File: config.mk
export PLATFORM = asap7
export DESIGN_NAME = instruction_encoder
export DESIGN_NICKNAME = d
export VERILOG_FILES = /design/src/rtl/mips32_pkg.sv /design/src/rtl/sync_fifo.sv /design/src/rtl/instruction_encoder.sv
export SDC_FILE = /design/constraint.sdc
export NUM_CORES = 1
export LEC_CHECK = 0
export ABC_AREA = 1
export BUFFER_PORTS_ARGS = -buffer_cell BUFx2_ASAP7_75t_R
export CAP_MARGIN = 30
export CORE_MARGIN = 1.2
export CORE_UTILIZATION = 45
export CORNER = WC
export CTS_BUF_LIST = BUFx16f_ASAP7_75t_R
export DETAILED_ROUTE_END_ITERATION = 10
export PLACE_DENSITY = 0.7
export SETUP_SLACK_MARGIN = 10.0
export SYNTH_ARGS = -nofsm -noshare
export SYNTH_HDL_FRONTEND = slang
export SYNTH_HIERARCHICAL = 1
export SYNTH_MINIMUM_KEEP_SIZE = 0
export SYNTH_SLANG_ARGS = --single-unit
File: constraint.sdc
# times in ps, capacitances in fF
create_clock -name clk -period 820 [get_ports clk]
set_input_delay 246 -clock clk [delete_from_list [all_inputs] [get_ports clk]]
set_output_delay 246 -clock clk [all_outputs]
set_load 1 [all_outputs]
File: src/rtl/mips32_pkg.sv
// Shared MIPS32 field, opcode and funct definitions used by the encoder and decoder.
// Also carries the encoder FSM state type so benches can compare the debug state port.
package mips32_pkg;

   typedef struct packed {
      logic alu_r;
      logic ori;
      logic lui;
      logic lw;
      logic sw;
      logic beq;
      logic j;
      logic jal;
      logic jr;
      logic syscall;
   } op_flags_t;

   typedef struct packed {
      logic [4:0]  rs;
      logic [4:0]  rt;
      logic [4:0]  rd;
      logic [4:0]  shamt;
      logic [5:0]  funct;
      logic [15:0] imm16;
      logic [25:0] jump_target;
      logic [31:0] imm_sext;
      logic [31:0] imm_zext;
   } decoded_info_t;

   localparam logic [5:0] OP_SPECIAL = 6'h00;
   localparam logic [5:0] OP_ORI     = 6'h0d;
   localparam logic [5:0] OP_LUI     = 6'h0f;
   localparam logic [5:0] OP_LW      = 6'h23;
   localparam logic [5:0] OP_SW      = 6'h2b;
   localparam logic [5:0] OP_BEQ     = 6'h04;
   localparam logic [5:0] OP_J       = 6'h02;
   localparam logic [5:0] OP_JAL     = 6'h03;

   localparam logic [5:0] FN_ADDU    = 6'h21;
   localparam logic [5:0] FN_SUBU    = 6'h23;
   localparam logic [5:0] FN_JR      = 6'h08;
   localparam logic [5:0] FN_SYSCALL = 6'h0c;

   typedef enum logic [1:0] {
      ST_IDLE  = 2'd0,
      ST_RUN   = 2'd1,
      ST_DRAIN = 2'd2
   } enc_state_t;

   function automatic logic is_onehot10(input logic [9:0] v);
      return (v != 10'd0) && ((v & (v - 10'd1)) == 10'd0);
   endfunction

endpackage

File: src/rtl/sync_fifo.sv
// Synchronous FIFO with power-of-two depth; pointers carry one wrap bit to tell full from empty.
// Writes while full and reads while empty are dropped.
module sync_fifo #(
   parameter int WIDTH = 64,
   parameter int DEPTH = 2
) (
   input  logic             clk,
   input  logic             rst_n,
   input  logic             i_wr_en,
   input  logic [WIDTH-1:0] i_wr_data,
   input  logic             i_rd_en,
   output logic [WIDTH-1:0] o_rd_data,
   output logic             o_full,
   output logic             o_empty
);

   localparam int AW = $clog2(DEPTH);

   logic [WIDTH-1:0] r_mem [DEPTH];
   logic [AW:0]      r_wr_ptr;
   logic [AW:0]      r_rd_ptr;
   logic             w_wr;
   logic             w_rd;

   assign o_empty   = (r_wr_ptr == r_rd_ptr);
   assign o_full    = (r_wr_ptr[AW] != r_rd_ptr[AW]) && (r_wr_ptr[AW-1:0] == r_rd_ptr[AW-1:0]);
   assign w_wr      = i_wr_en && !o_full;
   assign w_rd      = i_rd_en && !o_empty;
   assign o_rd_data = r_mem[r_rd_ptr[AW-1:0]];

   always_ff @(posedge clk) begin
      if (!rst_n) begin
         r_wr_ptr <= '0;
         r_rd_ptr <= '0;
      end else begin
         if (w_wr) r_wr_ptr <= r_wr_ptr + 1'b1;
         if (w_rd) r_rd_ptr <= r_rd_ptr + 1'b1;
      end
   end

   always_ff @(posedge clk) begin
      if (w_wr) r_mem[r_wr_ptr[AW-1:0]] <= i_wr_data;
   end

endmodule

File: src/rtl/instruction_encoder.sv
// Streaming MIPS32 encoder: packs (op_flags_t, decoded_info_t) requests into words tagged with addresses.
// Define INSTRUCTION_ENCODER_CHECK_EN to reject non-one-hot flags and unsupported alu_r functs via err.
module instruction_encoder
   import mips32_pkg::*;
#(
   parameter int FIFO_DEPTH = 2,
   parameter int COUNT_W    = 16
) (
   input  logic               clk,
   input  logic               rst_n,
   input  logic               start,
   input  logic [31:0]        base_addr,
   input  logic               in_valid,
   output logic               in_ready,
   input  op_flags_t          in_op,
   input  decoded_info_t      in_info,
   input  logic               in_last,
   output logic               out_valid,
   input  logic               out_ready,
   output logic [31:0]        out_instr,
   output logic [31:0]        out_addr,
   output logic               done,
   output logic               err,
   output logic [COUNT_W-1:0] words_out,
   output logic [1:0]         o_dbg_state
);

   enc_state_t         r_state;
   enc_state_t         w_next_state;
   logic [31:0]        r_next_addr;
   logic [COUNT_W-1:0] r_words_out;
   logic [31:0]        w_instr;
   logic [63:0]        w_fifo_rd;
   logic               w_accept;
   logic               w_legal;
   logic               w_push;
   logic               w_pop;
   logic               w_start;
   logic               w_fifo_full;
   logic               w_fifo_empty;
   logic               w_unused_info;

   assign w_unused_info = ^{in_info.shamt, in_info.imm_sext, in_info.imm_zext};

   assign in_ready  = (r_state == ST_RUN) && !w_fifo_full;
   assign w_accept  = in_valid && in_ready;
   assign w_start   = start && (r_state == ST_IDLE);
   assign w_push    = w_accept && w_legal;
   assign w_pop     = out_valid && out_ready;

   // Priority chain doubles as the one-hot mux when flags are checked.
   always_comb begin
      w_instr = 32'h0;
      if (in_op.alu_r)        w_instr = {OP_SPECIAL, in_info.rs, in_info.rt, in_info.rd, 5'h0, in_info.funct};
      else if (in_op.ori)     w_instr = {OP_ORI, in_info.rs, in_info.rt, in_info.imm16};
      else if (in_op.lui)     w_instr = {OP_LUI, 5'h0, in_info.rt, in_info.imm16};
      else if (in_op.lw)      w_instr = {OP_LW, in_info.rs, in_info.rt, in_info.imm16};
      else if (in_op.sw)      w_instr = {OP_SW, in_info.rs, in_info.rt, in_info.imm16};
      else if (in_op.beq)     w_instr = {OP_BEQ, in_info.rs, in_info.rt, in_info.imm16};
      else if (in_op.j)       w_instr = {OP_J, in_info.jump_target};
      else if (in_op.jal)     w_instr = {OP_JAL, in_info.jump_target};
      else if (in_op.jr)      w_instr = {OP_SPECIAL, in_info.rs, 15'h0, FN_JR};
      else if (in_op.syscall) w_instr = {26'h0, FN_SYSCALL};
   end

`ifdef INSTRUCTION_ENCODER_CHECK_EN
   logic r_err;

   assign w_legal = is_onehot10(in_op) &&
                    !(in_op.alu_r && (in_info.funct != FN_ADDU) && (in_info.funct != FN_SUBU));
   assign err     = r_err;

   always_ff @(posedge clk) begin
      if (!rst_n)                     r_err <= 1'b0;
      else if (w_start)               r_err <= 1'b0;
      else if (w_accept && !w_legal)  r_err <= 1'b1;
   end
`else
   assign w_legal = 1'b1;
   assign err     = 1'b0;
`endif

   always_ff @(posedge clk) begin
      if (!rst_n) r_state <= ST_IDLE;
      else        r_state <= w_next_state;
   end

   // DRAIN ends only once the buffer is empty, so the final handshake has already happened.
   always_comb begin
      w_next_state = r_state;
      done         = 1'b0;
      case (r_state)
         ST_IDLE:  if (start) w_next_state = ST_RUN;
         ST_RUN:   if (w_accept && in_last) w_next_state = ST_DRAIN;
         ST_DRAIN: begin
            if (w_fifo_empty) begin
               done         = 1'b1;
               w_next_state = ST_IDLE;
            end
         end
         default:  w_next_state = ST_IDLE;
      endcase
   end

   always_ff @(posedge clk) begin
      if (!rst_n)       r_next_addr <= 32'h0;
      else if (w_start) r_next_addr <= {base_addr[31:2], 2'b00};
      else if (w_push)  r_next_addr <= r_next_addr + 32'd4;
   end

   always_ff @(posedge clk) begin
      if (!rst_n)       r_words_out <= '0;
      else if (w_start) r_words_out <= '0;
      else if (w_pop)   r_words_out <= r_words_out + 1'b1;
   end

   sync_fifo #(
      .WIDTH (64),
      .DEPTH (FIFO_DEPTH)
   ) u_fifo (
      .clk       (clk),
      .rst_n     (rst_n),
      .i_wr_en   (w_push),
      .i_wr_data ({r_next_addr, w_instr}),
      .i_rd_en   (w_pop),
      .o_rd_data (w_fifo_rd),
      .o_full    (w_fifo_full),
      .o_empty   (w_fifo_empty)
   );

   // Outputs read as zero while empty so stale entries never leak after a flush.
   assign out_valid   = !w_fifo_empty;
   assign out_instr   = w_fifo_empty ? 32'h0 : w_fifo_rd[31:0];
   assign out_addr    = w_fifo_empty ? 32'h0 : w_fifo_rd[63:32];
   assign words_out   = r_words_out;
   assign o_dbg_state = r_state;

endmodule
Word-level counts from Yosys, hierarchy flattened:

Memory sizes are Yosys's and may differ from the RTL's. A register that Yosys moved wholly into a read port is not among the register bits.
Cells that the tools add are included.

* flip-flop bits (word level): 54
* RAM bits: 128
* input bits: 180
* output and inout bits: 86
* memories: 1

Memories
* u_fifo.r_mem: depth 2, bits a word 64, rd ports 1, clocked after memory_dff 1, write ports 1, line sync_fifo.sv:19 `logic [WIDTH-1:0] r_mem [DEPTH];`

* $add $sub $neg: 4
* equality and inequality tests: 8
* multiplexer cells: 24
* bitwise logic cells: 1
* reductions and logical operators: 14

Operators with widths (count)
* 2-to-1 mux 32 bit: 9
* 2-to-1 mux 28 bit: 2
* adder 32 x 3 -> 32 bit, second input constant: 1
* 2-to-1 mux 29 bit: 1
* 2-to-1 mux 26 bit: 1
* adder 16 x 1 -> 16 bit, second input constant: 1
* logical AND 1 bit: 8
* 2-to-1 mux 1 bit: 6
* 2-to-1 mux 2 bit: 3
* case mux 2 bit (3 select lines): 1
* adder 2 x 1 -> 2 bit, second input constant: 2
* 2-to-1 mux 4 bit: 1
* inequality test 2 x 1 -> 1 bit, second input constant: 2
* AND reduction 3 bit: 1
* equality test 2 x 1 -> 1 bit, second input constant: 1
* equality test 2 bit: 1
* equality test 2 bit, second input constant: 1
* zero test 1 bit: 2
* zero test 2 bit: 1
* inequality test 2 bit, second input constant: 1
* nonzero test 2 bit: 1
* OR reduction 2 bit: 1
* equality test 1 bit: 1
* inequality test 1 bit: 1
* inverter 1 bit: 1

Depth between registers and ports, before layout:

Gate-level depths: netlist of run 1.

* depth in word-level cells: 10
* mapped depth: 13
* depth with buffers taken out: 11

Hierarchy:

Netlist of run 1, hierarchy kept.

Modules (own cells, without submodules)
* sync_fifo: instances 1, cells an instance 733, area an instance 101.171 um^2
* instruction_encoder: instances 1, cells an instance 578, area an instance 63.336 um^2

Worst setup path before layout of run 1:

OpenSTA, ideal clock, no wires.

* kind: reg2out
* start point: reg u_fifo.r_rd_ptr[0]
* end point: out out_addr[22]
* data arrival time: 344.6 ps
* required time: 574.0 ps
* setup slack: 229.4 ps
* cell stages (with the launch flop): 8
* buffers on the path: 3
* cell sequence: DFFHQNx1 BUFx6f XOR2x2 NOR2x1 INVx1 BUFx2 BUFx2 AND2x2

* cells in the longest elaborated chain, start to end: 2

Ends and longest elaborated chain
* start: declaration: line sync_fifo.sv:21 `logic [AW:0] r_rd_ptr;`
* start signal: assignment: line sync_fifo.sv:37 `if (w_rd) r_rd_ptr <= r_rd_ptr + 1'b1;`
* equality test 2 bit: line sync_fifo.sv:25 `assign o_empty = (r_wr_ptr == r_rd_ptr);`
* named net w_fifo_empty: line instruction_encoder.sv:40 `logic w_fifo_empty;`
* 2-to-1 mux 32 bit: line instruction_encoder.sv:134 `assign out_addr = w_fifo_empty ? 32'h0 : w_fifo_rd[63:32];`
* end: declaration: line instruction_encoder.sv:21 `output logic [31:0] out_addr,`

The timed path passes the listed nets, and every way through them passes these cells.

Worst setup path in the final report of run 1:

* start point: reg u_fifo.r_wr_ptr[0]
* end point: out out_instr[7]

* cells in the longest elaborated chain, start to end: 2

Ends and longest elaborated chain
* start: declaration: line sync_fifo.sv:20 `logic [AW:0] r_wr_ptr;`
* start signal: assignment: line sync_fifo.sv:36 `if (w_wr) r_wr_ptr <= r_wr_ptr + 1'b1;`
* equality test 2 bit: line sync_fifo.sv:25
* named net w_fifo_empty: line instruction_encoder.sv:40
* 2-to-1 mux 32 bit: line instruction_encoder.sv:133 `assign out_instr = w_fifo_empty ? 32'h0 : w_fifo_rd[31:0];`
* end: declaration: line instruction_encoder.sv:20 `output logic [31:0] out_instr,`

The timed path passes the listed nets, and every way through them passes these cells.

==> flow_metrics.env, run 1 <==
export IMPL_globalRouteTotalUtil=0.08989
export IMPL_drt_first_pass_iters=3
export IMPL_synth_area_um2=164.5
export IMPL_viasPerCell=7.012
export IMPL_ys_seq_area_frac=0.3208
export IMPL_start_util=0.4566
export IMPL_grt_ovfl_total=0
export IMPL_end_kind="output port"
export IMPL_internal_power_uw=517.2
export IMPL_drtIter0Drc=195
export IMPL_slew_headroom=0.2079
export IMPL_clk_pin_slew_ps=19
export IMPL_yosysTopAreaCell="DFFHQNx1"
export IMPL_grt_max_degree=69
export IMPL_maxCapViolations=0
export IMPL_setup_viol=0
export IMPL_drc=0
export IMPL_critical_path_arrival_ps=523
export IMPL_fin_skew_ps=7.079
export IMPL_via_count=11290
export IMPL_synth_avg_cell_area_um2=0.1255
export IMPL_drv_slew=0
export IMPL_netSwitchingFraction=0.2972
export IMPL_cts_buffers=17
export IMPL_place_area_um2=176.0
export IMPL_ant_nets=0
export IMPL_fin_util=0.5092
export IMPL_p_sw_uw=219.7
export IMPL_fin_tns_setup_ps=0
export IMPL_hold_class="flop to flop"
export IMPL_netlist_area_leader_share=0.3208
export IMPL_p_leak_nw=2218
export IMPL_grt_pass1_wl_um=5355
export IMPL_final_hold_viol_count=0
export IMPL_synth_main_ff_cell="DFFHQNx1"
export IMPL_ctsHoldBuffers=0
export IMPL_hold_slack_ps=78.93
export IMPL_critPathMaxFanout=68
export IMPL_cts_sinks=181
export IMPL_ys_types=36
export IMPL_synthTopCellsByArea="DFFHQNx1 (32%), OAI21x1 (11%), NAND3x1 (7.2%)"
export IMPL_die_area_um2=463.1
export IMPL_p_seq_frac=0.468
export IMPL_worst_pin_slew_ps=253.5
export IMPL_synthTopCellsByCount="DFFHQNx1 (181), OAI21x1 (149), INVx1 (136), NAND2x1 (129), NOR2x1 (121)"
export IMPL_async_flop_share=0
export IMPL_power_density_nw_per_um2=4029
export IMPL_placementRows=70
export IMPL_fin_cells=1610
export IMPL_syn2layout_area_growth_pct=11.51
export IMPL_cts_buffer_depth=2
export IMPL_p_total_uw=739.1
export IMPL_vdd_drop_max_v=0.002024
export IMPL_worstPathRequired_ps=574
export IMPL_root_buffer="BUFx16f"
export IMPL_period_needed_ps=768.5
export IMPL_dp_hpwl_um=2489
export IMPL_first_global_vias=10630
export IMPL_post_place_ws_ps=93.35
export IMPL_yosysWarnings=33
export IMPL_worst_setup_path_type="flop to output port"
export IMPL_diodes=0
export IMPL_postCtsResizedCells=0
export IMPL_post_drt_wl_per_cell_um=2.117
export IMPL_p_comb_frac=0.234
export IMPL_final_cell_area_um2=183.4
export IMPL_finalWeightedCongestion=0.5551
export IMPL_htreeDepth=4
export IMPL_die_w_um=21.52
export IMPL_synthMostInstantiatedCell="DFFHQNx1"
export IMPL_routed_wl_um=3408
export IMPL_status="finished, final reports clean"
export IMPL_fmax_mhz=1301
export IMPL_rsz0062_at_grt="false"
export IMPL_placedCellCount=1578
export IMPL_port_buffers=193
export IMPL_p_clk_frac=0.298
export IMPL_clkLatencyLatePin_ps=85
export IMPL_io_pins=266
export IMPL_period_share=0.9372
export IMPL_core_area_um2=360.3
export IMPL_setup_ws_ps=51.49
export IMPL_fin_nets=1637
export IMPL_drive_gt1_frac=0.3034
export IMPL_synthCells=1311
export IMPL_worst_setup_path_start_kind="flop"
export IMPL_die_y_um=21.52
export IMPL_cts_setup_buffers=0
export IMPL_synth_seq_cells=181
export IMPL_tritoncts="done"
[worst paths after layout]
check                       from                  end  slack, ps  depth (start not counted)
min          u_fifo/r_mem[1][21]  u_fifo/r_mem[1][21]         79                          1
max reg2reg   u_fifo/r_wr_ptr[0]  u_fifo/r_mem[1][45]        116                         10
max           u_fifo/r_wr_ptr[0]         out_instr[7]         51                          5
min reg2reg  u_fifo/r_mem[1][21]  u_fifo/r_mem[1][21]         79                          1
[placed cells by master, fill, tap and decap left out, drive strengths merged]
cell type and count:
BUF 233, NAND2 183, DFFHQN 181, INV 155
OAI21 149, NOR2 123, AO21 92, AND2 86
NAND3 74, AOI21 45, AND3 39, OA21 23
AO22 14, XOR2 13, OR3 8, AO32 8
AO221 7, AOI22 7, TIELO 7, NOR3 6
OR2 4, AND4 4, OA22 3, OA211 2
XNOR2 2, OR4 1, CKINVDC 1
[worst max-delay path, cell delays in order (launching register included)]
cell      delay, ps
DFFHQNx3        124
XOR2x2           76
NOR2x1           40
INVx4            91
AND2x2           61
BUFx2            30
[flip-flops by register name, summed over array words and instances, names as in the netlist, named ones only]
signal / cells
u_fifo/r_rd_ptr: 2
u_fifo/r_wr_ptr: 2
u_fifo/r_mem: 128
o_dbg_state: 2
r_next_addr: 30
words_out: 16
[power by group through the flow]
stage               registers, mW  logic (mW)  clock network (mW)
global placement            0.352       0.171                   0
detailed placement          0.353       0.174                   0
finish                      0.346       0.173               0.220
CTS                         0.346       0.174               0.223
global route                0.349       0.184               0.230
floorplan                   0.348       0.152                   0
[area by class of cell]
class                           instances  area [um^2]
Clock buffer                           19        6.094
Clock inverter                         13        1.341
Fill cell                            1919        176.8
Inverter                              143        6.532
Multi-Input combinational cell        893        96.29
Sequential cell                       181        52.84
Tap cell                              140        4.082
Tie cell                                7       0.3062
Timing Repair Buffer                  214        15.97
[logic make-up (layout without fill, tap and decap cells)]
| group | Yosys count | in the layout | synth area share |
|---|---|---|---|
| AOI/OAI and AO/OA | 350 | 350 | 0.2341 |
| xor gates and xnor gates | 15 | 15 | 0.01471 |
| buffers and inverters | 236 | 389 | 0.09359 |
| DFF | 181 | 181 | 0.3208 |
| other | 1 | 7 | 0.0002659 |
| and+or+nand+nor | 528 | 528 | 0.3365 |
[layer usage]
metal,share of wire,routed length (um),up-vias,track usage
M7,0,0,-,0
M6,0,0,0,0
M5,0.032,108,2,0.02393
M4,0.089,302,112,0.02370
M3,0.48,1641,533,0.1798
M2,0.40,1356,6108,0.2095
M1,-,-,4534,-
Power figures use the tool's default switching activity.
==> inputs of run 2 (changes only) <==
Settings changed: SYNTH_HIERARCHICAL 1 to not set, SYNTH_MINIMUM_KEEP_SIZE 0 to not set.
==> run 2 against run 1 <==
Net effect:
- power down 1.3%
- flip-flop and latch count decreased by 6
- clock power is 3% higher
- largest cell class unchanged
==> flow_metrics.env, run 2 <==
export IMPL_p_leak_nw=2088
export IMPL_vdd_drop_max_v=0.002258
export IMPL_final_hold_viol_count=0
export IMPL_synth_main_ff_cell="DFFHQNx1"
export IMPL_ant_nets=0
export IMPL_grt_ovfl_total=0
export IMPL_ys_types=33
export IMPL_netlist_area_leader_share=0.3440
export IMPL_fin_tns_setup_ps=0
export IMPL_fin_util=0.5273
export IMPL_drc=0
export IMPL_grt_max_degree=59
export IMPL_cts_buffers=17
export IMPL_final_cell_mix="NOR2x1 (206), BUFx2 (196), DFFHQNx1 (173), AO21x1 (159), INVx1 (139)"
export IMPL_die_w_um=20.56
export IMPL_final_common_cell="NOR2x1"
export IMPL_synthTopCellsByCount="NOR2x1 (206), DFFHQNx1 (175), AO21x1 (159), INVx1 (139), AOI21x1 (114)"
export IMPL_clk_pin_slew_ps=20
export IMPL_postCtsResizedCells=0
export IMPL_synth_seq_cells=175
export IMPL_drive_gt1_frac=0.2700
export IMPL_period_needed_ps=725.1
export IMPL_setup_viol=0
export IMPL_via_count=10670
export IMPL_regArea_um2=51.07
export IMPL_post_drt_wl_per_cell_um=1.973
export IMPL_ys_seq_area_frac=0.3440
export IMPL_io_pins=266
export IMPL_grt_pass1_wl_um=4953
export IMPL_critPathSlowestCell="DFFHQNx3"
export IMPL_yosysWarnings=1
export IMPL_tritoncts="done"
export IMPL_core_area_um2=322.4
export IMPL_hold_slack_ps=78.84
export IMPL_worst_setup_path_type="flop to output port"
export IMPL_fin_skew_ps=8.466
export IMPL_worst_pin_slew_ps=236.6
export IMPL_hold_class="flop to flop"
export IMPL_drv_slew=0
export IMPL_diodes=0
export IMPL_viasPerCell=6.803
export IMPL_synthTopCellsByArea="DFFHQNx1 (34%), NOR2x1 (12%), AO21x1 (9.4%)"
export IMPL_yosysTopAreaCell="DFFHQNx1"
export IMPL_cts_sinks=175
export IMPL_slew_headroom=0.2607
export IMPL_die_area_um2=422.5
export IMPL_period_share=0.8843
export IMPL_dp_hpwl_um=2279
export IMPL_fill_cells=1751
export IMPL_placementRows=66
export IMPL_status="finished, final reports clean"
export IMPL_globalRouteTotalUtil=0.08899
export IMPL_drt_first_pass_iters=3
export IMPL_critPathMaxFanout=48
export IMPL_clkLatencyLatePin_ps=85
export IMPL_p_total_uw=729.5
export IMPL_worst_setup_path_start_kind="flop"
export IMPL_worstPathCellList="BUFx6f > NOR2x1 > AO21x1 > AND2x2 > BUFx2"
export IMPL_synth_avg_cell_area_um2=0.1164
export IMPL_synth_area_um2=148.3
export IMPL_ctsHoldBuffers=0
export IMPL_die_y_um=20.56
export IMPL_cpPeakStageDelay_ps=153
export IMPL_start_util=0.4602
export IMPL_synthCells=1274
export IMPL_worstPathRequired_ps=574
export IMPL_fin_nets=1604
export IMPL_htreeDepth=4
export IMPL_drtIter0Drc=267
export IMPL_syn2layout_area_growth_pct=14.59
export IMPL_critical_path_arrival_ps=479
export IMPL_multi_input_area_um2=84.45
export IMPL_port_buffers=190
export IMPL_power_density_nw_per_um2=4292
export IMPL_fmax_mhz=1379
export IMPL_first_global_vias=9874
export IMPL_cts_buffer_depth=2
export IMPL_maxCapViolations=0
export IMPL_routed_wl_um=3096
export IMPL_finalWeightedCongestion=0.5615
export IMPL_rsz0062_at_grt="false"
export IMPL_async_flop_share=0
export IMPL_cts_setup_buffers=0
export IMPL_largest_register_ffs=122
export IMPL_end_kind="output port"
export IMPL_synthMostInstantiatedCell="NOR2x1"
export IMPL_root_buffer="BUFx16f"
[run 2: cell types whose count changed in the layout (fill, tap and decap cells not counted), sizes merged, moves of 67 or more]
cell / delta
OAI21: -118
AOI21: +69
NAND3: -68
NOR2: +86
NAND2: -87
AO21: +67
[run 2: through the flow]
step | cell area [um^2] | std cells | worst slack [ps]
floorplan | 148.5 | 1277 | 245.4
global placement | 161.7 | 1537 | 134.2
detailed placement | 161.7 | 1537 | 131.9
CTS | 170.0 | 1569 | 93.45
global route | 170.0 | 1569 | 75.84
finish | 170.0 | 1569 | 94.86
[run 2: logic make-up after synthesis]
| logic type | after synthesis | share of synthesized area |
|---|---|---|
| simple gates | 516 | 0.3133 |
| compound gates | 350 | 0.2492 |
| buf+inv | 226 | 0.08640 |
| flops | 175 | 0.3440 |
| xor+xnor | 6 | 0.006782 |
| other cells | 1 | 0.0002949 |
[run 2: worst paths after layout]
check / start / to / slack [ps] / cells after the start
hold reg to reg: words_out[9] / words_out[9] / 79 / 1
hold / removal: words_out[9] / words_out[9] / 79 / 1
setup / recovery: flop / out_instr[28] / 95 / 5
setup reg to reg: u_fifo.r_rd_ptr[0] / u_fifo.r_mem[1][9] / 213 / 8
[run 2: final cells by class]
type	instances	share of cell area
timing repair buffer	206	0.09110
sequential	175	0.3005
multi-input combinational	872	0.4968
clock buffer	20	0.03774
tap	132	0.02265
tie	4	0.001029
inverter	148	0.03911
clock inverter	12	0.01107
[run 2: layer usage]
layer	up-vias	GRT usage	wire length, um
M1	4381	-	-
M2	5607	0.2206	1307
M3	584	0.1647	1378
M4	102	0.02688	325
M5	0	0.02259	84
M6	0	0	0
M7	-	0	0
[run 2: power by group]
group / switching (mW) / total (mW) / internal, mW
clock: 0.0893 / 0.226 / 0.136
combinational: 0.0954 / 0.194 / 0.0967
sequential: 0.0283 / 0.310 / 0.281
total: 0.213 / 0.729 / 0.514
[run 2: critical path: cells and delay by family, from the launching register on]
kind,cells,cell delay (ps)
buffers and inverters,2,122
AO/OA/AOI/OAI,1,39
flip-flops,1,153
AND/OR/NAND/NOR,2,65
==> inputs of run 3 (changes only) <==
Settings changed: REMOVE_ABC_BUFFERS set to 1.
==> run 3 against run 2 <==
Net effect:
- combinational power barely moved
- largest power group unchanged
- design area fell by 0.59%
- power fell by 1.6%
- clock-buffer cell count fell by 1
- worst hold slack improved by 0.68 ps
- via count fell by 0.26%
- flip-flop and latch count did not move
- register-to-register slack got worse by 65 ps
- critical endpoint is now out_addr[28]
==> flow_metrics.env, run 3 (synthesis gave the netlist of run 2 again) <==
export IMPL_globalRouteTotalUtil=0.08709
export IMPL_die_y_um=20.56
export IMPL_core_area_um2=322.4
export IMPL_cts_buffers=17
export IMPL_final_hold_viol_count=0
export IMPL_finalWeightedCongestion=0.5656
export IMPL_tritoncts="done"
export IMPL_post_drt_wl_per_cell_um=1.953
export IMPL_worst_setup_path_type="flop to output port"
export IMPL_grt_max_degree=66
export IMPL_drive_gt1_frac=0.2707
export IMPL_ant_nets=0
export IMPL_power_density_nw_per_um2=4248
export IMPL_worst_pin_slew_ps=254.3
export IMPL_diodes=0
export IMPL_period_needed_ps=732.4
export IMPL_slew_headroom=0.2052
export IMPL_final_common_cell="NOR2x1"
export IMPL_maxCapViolations=0
export IMPL_p_leak_nw=2078
export IMPL_period_share=0.8931
export IMPL_port_buffers=190
export IMPL_fin_tns_setup_ps=0
export IMPL_fin_nets=1605
export IMPL_drc=0
export IMPL_first_global_vias=10000
export IMPL_viasPerCell=6.785
export IMPL_hold_class="flop to flop"
export IMPL_status="finished, final reports clean"
export IMPL_grt_pass1_wl_um=4910
export IMPL_clk_pin_slew_ps=18
export IMPL_placementRows=66
export IMPL_htreeDepth=4
export IMPL_cts_buffer_depth=2
export IMPL_grt_ovfl_total=0
export IMPL_drv_slew=0
export IMPL_critical_path_arrival_ps=486
export IMPL_largest_register_ffs=122
export IMPL_rsz0062_at_grt="false"
export IMPL_start_util=0.4602
export IMPL_fin_skew_ps=8.350
export IMPL_ctsHoldBuffers=0
export IMPL_drtIter0Drc=176
export IMPL_drt_first_pass_iters=4
export IMPL_routed_wl_um=3065
export IMPL_postCtsResizedCells=0
export IMPL_clkLatencyLatePin_ps=86
export IMPL_die_area_um2=422.5
export IMPL_die_w_um=20.56
export IMPL_worstPathRequired_ps=574
export IMPL_fin_util=0.5242
export IMPL_io_pins=266
export IMPL_vdd_drop_max_v=0.001995
export IMPL_syn2layout_area_growth_pct=13.91
export IMPL_final_cell_mix="NOR2x1 (206), BUFx2 (197), DFFHQNx1 (173), AO21x1 (159), INVx1 (138)"
export IMPL_cts_setup_buffers=0
export IMPL_p_total_uw=717.9
export IMPL_root_buffer="BUFx16f"
export IMPL_via_count=10650
export IMPL_worst_setup_path_start_kind="flop"
export IMPL_end_kind="output port"
export IMPL_cts_sinks=175
export IMPL_critPathMaxFanout=30
export IMPL_dp_hpwl_um=2248
export IMPL_hold_slack_ps=79.52
export IMPL_setup_viol=0
export IMPL_fmax_mhz=1365
-- run 3: per-stage QoR --
stage / instances / area, um^2 / setup slack [ps]
2_1_floorplan: 1199 / 142.3 / -357.9
3_3_place_gp: 1538 / 161.7 / 136.3
3_5_place_dp: 1538 / 161.7 / 139.2
4_1_cts: 1569 / 169.0 / 82.23
5_1_grt: 1569 / 169.0 / 65.11
6_report: 1569 / 169.0 / 87.65
-- run 3: path summary, 6_finish.rpt --
check / start / to / slack, ps / cells after the start
hold reg to reg: u_fifo.r_mem[1][28] / u_fifo.r_mem[1][28] / 80 / 1
setup reg to reg: u_fifo.r_wr_ptr[0] / u_fifo.r_mem[0][47] / 148 / 8
hold / removal: u_fifo.r_mem[1][28] / u_fifo.r_mem[1][28] / 80 / 1
setup / recovery: flop / out_addr[28] / 88 / 5
-- run 3: layout make-up --
type                       count  area, um^2
sequential                   175       51.07
fill                        1760       153.4
clock inverter                12       1.196
inverter                     148       6.663
multi-input combinational    872       84.45
clock buffer                  19       6.094
timing repair buffer         207       15.47
tie                            4      0.1750
tap                          132       3.849
-- run 3: worst max-delay path, cell delays in order (launching register included) --
cell	delay, ps
DFFHQNx3	167
BUFx3	95
NOR2x1	31
AO21x1	37
AND2x2	31
BUFx2	31
-- run 3: power by group --
group / leakage (nW) / total (mW) / internal [mW] / switching [mW]
registers: 508 / 0.310 / 0.281 / 0.0286
logic: 1420 / 0.193 / 0.0968 / 0.0946
clock network: 150 / 0.215 / 0.129 / 0.0855
-- run 3: routing by layer --
| metal | wire, um | GRT usage | vias up |
|---|---|---|---|
| M4 | 240 | 0.02489 | 94 |
| M1 | - | - | 4382 |
| M3 | 1413 | 0.1684 | 471 |
| M2 | 1329 | 0.2102 | 5699 |
| M5 | 81 | 0.02014 | 0 |
| M6 | 0 | 0 | 0 |
| M7 | 0 | 0 | - |
